## config.mk

```make
export PLATFORM = asap7
export DESIGN_NAME = bpsk_demodulator
export DESIGN_NICKNAME = d
export VERILOG_FILES = /design/src/rtl/bpsk_demodulator.sv
export SDC_FILE = /design/constraint.sdc
export NUM_CORES = 1
export LEC_CHECK = 0
export ABC_AREA = 1
export BUFFER_PORTS_ARGS = -buffer_cell BUFx2_ASAP7_75t_R
export CAP_MARGIN = 20
export CORE_AREA = 1 1 11.7 12.9
export CORNER = TC
export DETAILED_ROUTE_END_ITERATION = 12
export DIE_AREA = 0 0 12.7 13.9
export HOLD_SLACK_MARGIN = 10.0
export PLACE_DENSITY = 0.84
export SLEW_MARGIN = 30
export SYNTH_ARGS = -nofsm -noshare
export SYNTH_HDL_FRONTEND = slang
export SYNTH_SLANG_ARGS = --single-unit
```

## constraint.sdc

```tcl
# times in ps, capacitances in fF
create_clock -name clk -period 940 [get_ports clk]
set_input_delay 94 -clock clk [delete_from_list [all_inputs] [get_ports clk]]
set_output_delay 94 -clock clk [all_outputs]
set_load 1 [all_outputs]
```

## src/rtl/bpsk_demodulator.sv

```systemverilog
// Coherent BPSK symbol detector. Each accepted offset-binary sample is
// centred and folded into a signed correlation accumulator: added while the
// carrier phase index is in the first half-period and subtracted in the
// second. After SAMPLE_NUMBER accepted samples, a hard decision, the signed
// metric and a weak-signal flag are registered and announced for one cycle.
//
// Handshake: sample_valid is a one-way valid with no ready. Every cycle in
// which sample_valid is high consumes sample_in on that rising edge.
// bit_valid is a one-cycle pulse with no backpressure. bit_out, bit_weak and
// metric change only on that pulse and hold their values otherwise.
// There is no FSM. The only sequencing state is phase_cnt, which is exported
// directly, plus the accumulator.
module bpsk_demodulator #(
  parameter int SAMPLE_NUMBER = 256,
  parameter int SAMPLE_WIDTH  = 12,
  parameter int THRESHOLD     = 1024,
  localparam int PH_W  = $clog2(SAMPLE_NUMBER),
  localparam int ACC_W = SAMPLE_WIDTH + PH_W + 1
) (
  input  logic                    clk,
  input  logic                    rst,
  input  logic [SAMPLE_WIDTH-1:0] sample_in,
  input  logic                    sample_valid,
  input  logic                    sym_start,
  output logic                    bit_out,
  output logic                    bit_valid,
  output logic                    bit_weak,
  output logic [ACC_W-1:0]        metric,
  output logic [PH_W-1:0]         phase_cnt
);

  localparam logic [PH_W-1:0]  LAST_PHASE = PH_W'(SAMPLE_NUMBER - 1);
  localparam logic [PH_W-1:0]  HALF_PHASE = PH_W'(SAMPLE_NUMBER / 2);
  // THRESHOLD is assumed to fit in ACC_W bits. Any larger value could never
  // be reached by the metric anyway.
  localparam logic [ACC_W-1:0] THR        = ACC_W'(THRESHOLD);

  logic signed [SAMPLE_WIDTH:0] c_small;
  logic signed [ACC_W-1:0]      c_ext;
  logic signed [ACC_W-1:0]      acc;
  logic signed [ACC_W-1:0]      acc_step;
  logic        [ACC_W-1:0]      step_abs;
  logic                         step_pos;
  logic                         step_weak;

  // Remove the midscale offset. One extra bit holds the full signed range.
  assign c_small = $signed({1'b0, sample_in})
                 - $signed({2'b01, {(SAMPLE_WIDTH-1){1'b0}}});
  assign c_ext   = {{(ACC_W-SAMPLE_WIDTH-1){c_small[SAMPLE_WIDTH]}}, c_small};

  // Correlation step for the current phase, plus the decision terms that
  // apply when this step closes a symbol.
  always_comb begin
    acc_step  = '0;
    step_abs  = '0;
    step_pos  = 1'b0;
    step_weak = 1'b1;
    if (phase_cnt >= HALF_PHASE) acc_step = acc - c_ext;
    else                         acc_step = acc + c_ext;
    // Magnitude cannot overflow: |acc| <= SAMPLE_NUMBER * 2^(SAMPLE_WIDTH-1).
    step_abs  = acc_step[ACC_W-1] ? ACC_W'(-acc_step) : ACC_W'(acc_step);
    // A zero sum is a tie and decides 0.
    step_pos  = !acc_step[ACC_W-1] && (acc_step != '0);
    step_weak = step_abs < THR;
  end

  // Accumulate, realign on sym_start (which wins over symbol end), and
  // register a decision when the last phase of a symbol is accepted.
  always_ff @(posedge clk) begin
    if (rst) begin
      acc       <= '0;
      phase_cnt <= '0;
      bit_out   <= 1'b0;
      bit_valid <= 1'b0;
      bit_weak  <= 1'b1;
      metric    <= '0;
    end else begin
      bit_valid <= 1'b0;
      if (sym_start) begin
        if (sample_valid) begin
          acc       <= c_ext;
          phase_cnt <= PH_W'(1);
        end else begin
          acc       <= '0;
          phase_cnt <= '0;
        end
      end else if (sample_valid) begin
        if (phase_cnt == LAST_PHASE) begin
          metric    <= acc_step;
          bit_out   <= step_pos;
          bit_weak  <= step_weak;
          bit_valid <= 1'b1;
          acc       <= '0;
          phase_cnt <= '0;
        end else begin
          acc       <= acc_step;
          phase_cnt <= phase_cnt + PH_W'(1);
        end
      end
    end
  end

endmodule

```

==> results of run 1 <==
flip-flops by register name, summed over array words and instances (netlist names):
| register | count |
|---|---|
| acc | 21 |
| phase_cnt | 8 |
| bit_valid | 1 |
| bit_out | 1 |
| metric | 21 |
| bit_weak | 1 |
worst max-delay path, cell delays in order (launching register included):
cell and delay, ps:
DFFHQNx1 125, INVx1 92, NAND2x1 34, OAI21x1 23, INVx1 20, FAx1 34, INVx1 21, NAND3x1 13
AOI21x1 19, AOI21x1 28, OAI21x1 35, NAND2x1 36, NAND2x1 19, AO21x1 23, XOR2x2 37, INVx4 19
OAI21x1 17, XOR2x1 27, NOR2x1 15, NAND3x1 12, OAI21x1 13
routing by layer:
metal  vias to the layer above  wire length, µm
M1                        2285                -
M4                          28              136
M6                           0                0
M7                           -                0
M5                           0               29
M2                        3076              538
M3                         270              802
cell usage in the layout (no fill, tap or decap), types with 2 or more instances in the layout:
cell type	n
BUFx4	5
NOR3x1	9
INVx2	3
OAI21x1	56
XOR2x2	36
NAND2x2	5
XNOR2x2	2
AOI21x1	53
INVx1	120
NOR2x2	11
NAND3x2	2
AND3x1	10
AO21x1	38
BUFx2	47
NAND3x1	30
OA21x2	38
OR3x1	3
DFFHQNx1	53
NOR2x1	65
AND2x2	18
AOI211x1	3
NAND2x1	68
AOI221x1	10
OA211x2	17
final timing paths:
path	from	to	slack, ps	depth (start not counted)
setup / recovery	phase_cnt[7]$_SDFFE_PP0P_	bit_weak$_SDFFE_PP1P_	254	20
hold / removal	rst	bit_out$_SDFFE_PP0P_	61	2
setup reg to reg	phase_cnt[7]$_SDFFE_PP0P_	bit_weak$_SDFFE_PP1P_	254	20
hold reg to reg	bit_weak$_SDFFE_PP1P_	bit_weak$_SDFFE_PP1P_	68	2
kinds of logic after synthesis:
| kind of cell | Yosys count | synth area share [%] |
|---|---|---|
| and+or+nand+nor | 221 | 29.8 |
| adders and majority gates | 2 | 0.425 |
| buffers and inverters | 149 | 10.1 |
| DFF | 53 | 19.6 |
| xor gates and xnor gates | 39 | 7.95 |
| AOI/OAI and AO/OA | 221 | 32.1 |
layout make-up:
cell class / instances / share of cell area (%)
clock buffer: 5 / 0.611
clock inverter: 3 / 0.629
inverter: 124 / 6.60
multi-input combinational: 483 / 66.4
sequential: 53 / 18.5
tap: 86 / 3.00
timing repair buffer: 48 / 4.21
where the power goes:
group          total [mW]  switching (mW)  leakage [nW]  internal, mW
clock network      0.0374          0.0255         0.978        0.0119
logic               0.112          0.0714          53.7        0.0401
registers          0.0737         0.00351          11.8        0.0702
total               0.223           0.100          66.4         0.122
metrics by stage:
stage	hold slack (ps)	util, %	cell area, µm²	std cells	setup slack (ps)
floorplan	61.7	-	78.9	685	381
global placement	65.2	66.7	82.4	794	273
detailed placement	67.8	66.8	82.4	794	261
CTS	60.3	67.6	83.5	802	259
global route	61.7	67.6	83.5	802	229
finish	61.4	67.6	83.5	802	254
==> results.md, run 1 <==
- Hold WC Path Type: input port to flop
- DIE HEIGHT: 13.9 µm
- # diodes: 0
- Top-level I/O count: 48
- Row cnt: 43
- Synth-to-Final Area Change: 5.80%
- Clock Latency Late Sink: 64 ps
- Fin Setup TNS: 0 ps
- Die area: 177 µm²
- Detail Placement HPWL: 1250 µm
- WL/cell: 1.88 µm
- GR Util M4: 2.57%
- Outcome: finished clean
- VDD IR-drop max: 0.00184 V
- CTS H-tree depth: 2
- Synth top area share: 19.6%
- Max_slew headroom: 33.0%
- Worst-path clk slew: 33 ps
- GRT Overall Usage: 10.6%
- Share of cells above drive strength 1: between 20% and 30%
- Via density: 7.06
- Post-CTS setup buffers: 0
- CTS tree: done
- Seq/Total Area, Yosys: just under 20%
- RSZ-0062 raised after global routing: false
- Vias in the first global route: 5431
- Post-route ant nets: 0
- Core Region: approximately 120 µm²
- Final Skew: 5.36 ps
- Max clock buf depth: 2
- Max Fclk: 1460 MHz
- Hold buffer count at cts: 0
- Fill cell count: 679
- Footprint of the multi-input gates: 55.5 µm²
- Most Used Layer, Global Route: M3
- Syn Std Cell Area: 78.9 µm²
- Post-CTS Resized: 0
- Synth unique cells: 37
- Ys Warns: 1
- Final setup viols: 0
- Mapped Nets: ~700
- Tcrit/Tclk final: 73.0%
- Initial Util: between 60 and 70%
- CP endpoint kind: flop
- Fin crit period: 686 ps
- First-pass GRT wire length: between 2000 and 2500 µm
- Layout Nets: 732
- Slew Limit Fails: 0
- Most used DFF post-synth: DFFHQNx1
- M2 global-route usage: 23.1%
- Pleak: 66.4 nW
- CP Class: flop to flop
- Crit path max fanout: 16
- Global route overflow: 0
- CTS sink count: 53
- Startpoint types: flop
- GR Util M3: 23.3%
- Synthesized area per cell: 0.115 µm²
- Worst slew pin tran: 214 ps
- # DRC: 0
- Top cells by area, synth: DFFHQNx1 20%, OAI21x1 8.3%, AOI21x1 7.8%, NAND2x1 7.5%, XOR2x2 7.3%
- Final Total Pwr: ~0.22 mW
- Final hold vios: 0
- Asr flop ratio synth: 0%
- Routability congestion estimate from global placement: 0.596
- Synth area leader: DFFHQNx1
- Root buf cell: BUFx4
- Yosys reg bits: 53
- Synth cell count leaders: 121 x INVx1, 68 x NAND2x1, 65 x NOR2x1
- Most common cell in the netlist: INVx1
- Max-cap violations: 0
- Post-Syn Instances: 685
- Crit path arrival time: 736 ps
- WP data required: between 900 and 1000 ps
- PwrDens: 2670 nW/µm²
- Total number of vias: 5659
- Storage cell area: about 15 µm²
- Final wirelength: 1510 µm
- Starting DRT DRC Count: 96
- Die Wd: 12.7 µm
- Largest net degree at the start of global routing: 39
- I/O Buffers: 47
- DR pass1 iterations: 3
- CTS Buf Count: 5
Power figures use the tool's default switching activity.
==> run 2: changes to the inputs <==
- ABC_AREA: 1 -> 0
- CORE_AREA: 1 1 11.7 12.9 -> 1 1 11.3 12.5
- DIE_AREA: 0 0 12.7 13.9 -> 0 0 12.3 13.5
- PLACE_DENSITY: 0.84 -> 0.8
- clock period: 940 -> 650 ps (I/O delays scaled with it)
==> results.md, run 2 <==
- CP Class: flop to flop
- Biggest regs: acc x21, metric x21, phase_cnt x8
- DR pass1 iterations: 4 (+1)
- DIE HEIGHT: 13.5 µm (-2.9%)
- Synth area leader: DFFHQNx1
- Mapped Nets: 594 (-15%)
- WP data required: 701 ps (-289 ps)
- Largest net degree at the start of global routing: 34 (-13%)
- Storage cell area: 15.5 µm² (unchanged)
- Slew Limit Fails: 0 (unchanged)
- # DRC: 0 (unchanged)
- Most used DFF post-synth: DFFHQNx1
- CTS H-tree depth: 2 (unchanged)
- Syn Std Cell Area: 69.3 µm² (-12%)
- Placed cells: 671 (-15%)
- Top cells by area, synth: DFFHQNx1 22%, XNOR2x2 8.3%, OA211x2 5.4%, AO21x1 5.3%, NAND2x1 5.3%
- Starting DRT DRC Count: 109 (+14%)
- Buf+Inv Stages, Crit Path: 1 (-3)
- Max clock buf depth: 2 (unchanged)
- Crit path max fanout: 25 (+9)
- Root buf cell: BUFx4
- Layout Nets: 611 (-17%)
- Total number of vias: 5304 (-6.3%)
- Initial Util: 59.5% (-4.4 points)
- Core Region: 116 µm² (-5.8%)
- Synthesized area per cell: 0.120 µm² (+4.2%)
- GRT Overall Usage: 10.5% (-0.15 points)
- CTS Buf Count: 5 (unchanged)
- Synth unique cells: 41 (+11%)
- CTS tree: done
- Fin crit period: 567 ps (-119 ps)
- Max Fclk: 1760 MHz (+21%)
- Seq/Total Area, Yosys: 22.3% (+2.7 points)
- Routability congestion estimate from global placement: 0.555 (-6.9%)
- Synth-to-Final Area Change: 6.90%
- Vias in the first global route: 4812 (-11%)
- Synth cell count leaders: 73 x INVx1, 53 x DFFHQNx1, 42 x AO21x1, 42 x NAND2x1
- Startpoint types: flop
- Non-Filler Instances: 679 (-15%)
- RSZ-0062 raised after global routing: false
- Fin Setup TNS: 0 ps (unchanged)
- Max-cap violations: 0 (unchanged)
- # diodes: 0 (unchanged)
- WL/cell: 2.07 µm (+10%)
- Top-level I/O count: 48 (unchanged)
- Max_slew headroom: 36.9% (+3.9 points)
- Fill cell count: 641 (-5.6%)
- Most common cell in the netlist: INVx1
- Die area: 166 µm² (-5.9%)
- PwrDens: 4200 nW/µm² (+57%)
- Outcome: finished clean
- Asr flop ratio synth: 0% (unchanged)
- Final Skew: 4.98 ps (-0.379 ps)
- Worst hold slack: 40.3 ps (-21.0 ps)
- Hold buffer count at cts: 0 (unchanged)
- Tcrit/Tclk final: 87.2% (+14 points)
- Via density: 7.81 (+11%)
- Yosys reg bits: 53 (unchanged)
- Pleak: 61.9 nW (-6.8%)
- CP endpoint kind: flop
- CTS sink count: 53 (unchanged)
- Crit path arrival time: 618 ps (-119 ps)
- Post-CTS Resized: 0 (unchanged)
- CP Cell Sequence: BUFx3, OA31x2, XOR2x2, XNOR2x2, NOR2x1, AO211x2, AO21x1, XNOR2x2, OR5x1, OR5x1, AO211x2, AOI22x1, AO21x2
- Post-CTS setup buffers: 0 (unchanged)
- Row cnt: 42 (-2.3%)
- Synth top area share: 22.3% (+2.7 points)
- Die Wd: 12.3 µm (-3.1%)
- Final wirelength: 1410 µm (-6.5%)
- First-pass GRT wire length: 2290 µm (-8.0%)
- Slowest stage cell, crit path: DFFHQNx1
- Share of cells above drive strength 1: 37.5% (+11 points)
- Global route overflow: 0 (unchanged)
- Hold WC Path Type: input port to flop
- Critical path's largest stage delay: 91 ps (-35 ps)
- VDD IR-drop max: 0.00296 V (+61%)
- Post-route ant nets: 0 (unchanged)
- Final setup viols: 0 (unchanged)
- Final hold vios: 0 (unchanged)
- Footprint of the multi-input gates: 47.5 µm² (-14%)
- Most frequent cells in the layout: 73 x INVx1, 53 x DFFHQNx1, 47 x BUFx2
- Detail Placement HPWL: 1070 µm (-15%)
- Worst-path clk slew: 34 ps (about the same)
- Worst slew pin tran: 202 ps (-12.4 ps)
- I/O Buffers: 47 (unchanged)
- Commonest non-fill, non-tap cell in the layout: INVx1
- Clock Latency Late Sink: 63 ps (about the same)
- Ys Warns: 1 (unchanged)
- Post-Syn Instances: 577 (-16%)
- CP top delay family: compound AO/OA/AOI/OAI gates
[run 2: changes by cell type after synthesis, moves of 16 or more]
cell	change
OAI21x1	-46
AOI21x1	-40
XOR2x2	-17
OA21x2	-17
INVx1	-48
NAND3x1	-28
NAND2x1	-26
BUFx2	+21
NOR2x1	-45
XNOR2x2	+34
OR4x1	+16
OR2x2	+22
[run 2: layer usage]
| metal | vias to the layer above | global-route usage, % | routed length [µm] |
|---|---|---|---|
| M4 | 34 | 2.30 | 126 |
| M6 | 0 | 0 | 0 |
| M5 | 0 | 2.18 | 34 |
| M3 | 320 | 22.4 | 741 |
| M1 | 2038 | - | - |
| M7 | - | 0 | 0 |
| M2 | 2912 | 23.7 | 506 |
[run 2: area by class of cell]
cell class / count / area share [%]
Clock buffer: 7 / 1.87
Multi-Input combinational cell: 410 / 64.1
Clock inverter: 1 / 0.473
Timing Repair Buffer: 50 / 4.98
Sequential cell: 53 / 20.9
Inverter: 74 / 4.39
Tap cell: 84 / 3.31
[run 2: logic make-up after synthesis]
group	synth area share [%]
AND/OR/NAND/NOR	23.8
AO/OA/AOI/OAI	30.1
buffers and inverters	9.16
XOR/XNOR	13.7
flip-flops	22.3
adder cells (fa/ha/maj)	0.863
[run 2: worst paths after layout]
kind,from,end,slack (ps),cells past startpoint
worst max-delay path,phase_cnt[7]$_SDFFE_PP0P_,bit_weak$_SDFFE_PP1P_,83,13
worst min-delay path,sym_start,phase_cnt[0]$_SDFFE_PP0P_,40,3
worst max register to register,phase_cnt[7]$_SDFFE_PP0P_,bit_weak$_SDFFE_PP1P_,83,13
worst min register to register,acc[20]$_SDFFE_PP0P_,acc[20]$_SDFFE_PP0P_,63,1
[run 2: per-stage QoR]
step	cell area (µm²)	util (%)	power (mW)	setup slack [ps]
floorplan	69.3	-	0.219	115
global placement	72.3	62.2	0.229	83.2
detailed placement	72.3	62.2	0.231	74.6
CTS	74.1	63.6	0.310	85.6
global route	74.1	63.6	0.319	68.6
finish	74.1	63.6	0.311	83.0
[run 2: tightest hold or removal path, stage by stage]
cell	delay [ps]
BUFx2	25
OR3x1	22
AOI21x1	9
[run 2: power breakdown]
part           switching [mW]  total, mW  internal [mW]
registers             0.00776      0.109          0.101
logic                  0.0599      0.119         0.0592
clock network          0.0370     0.0830         0.0460
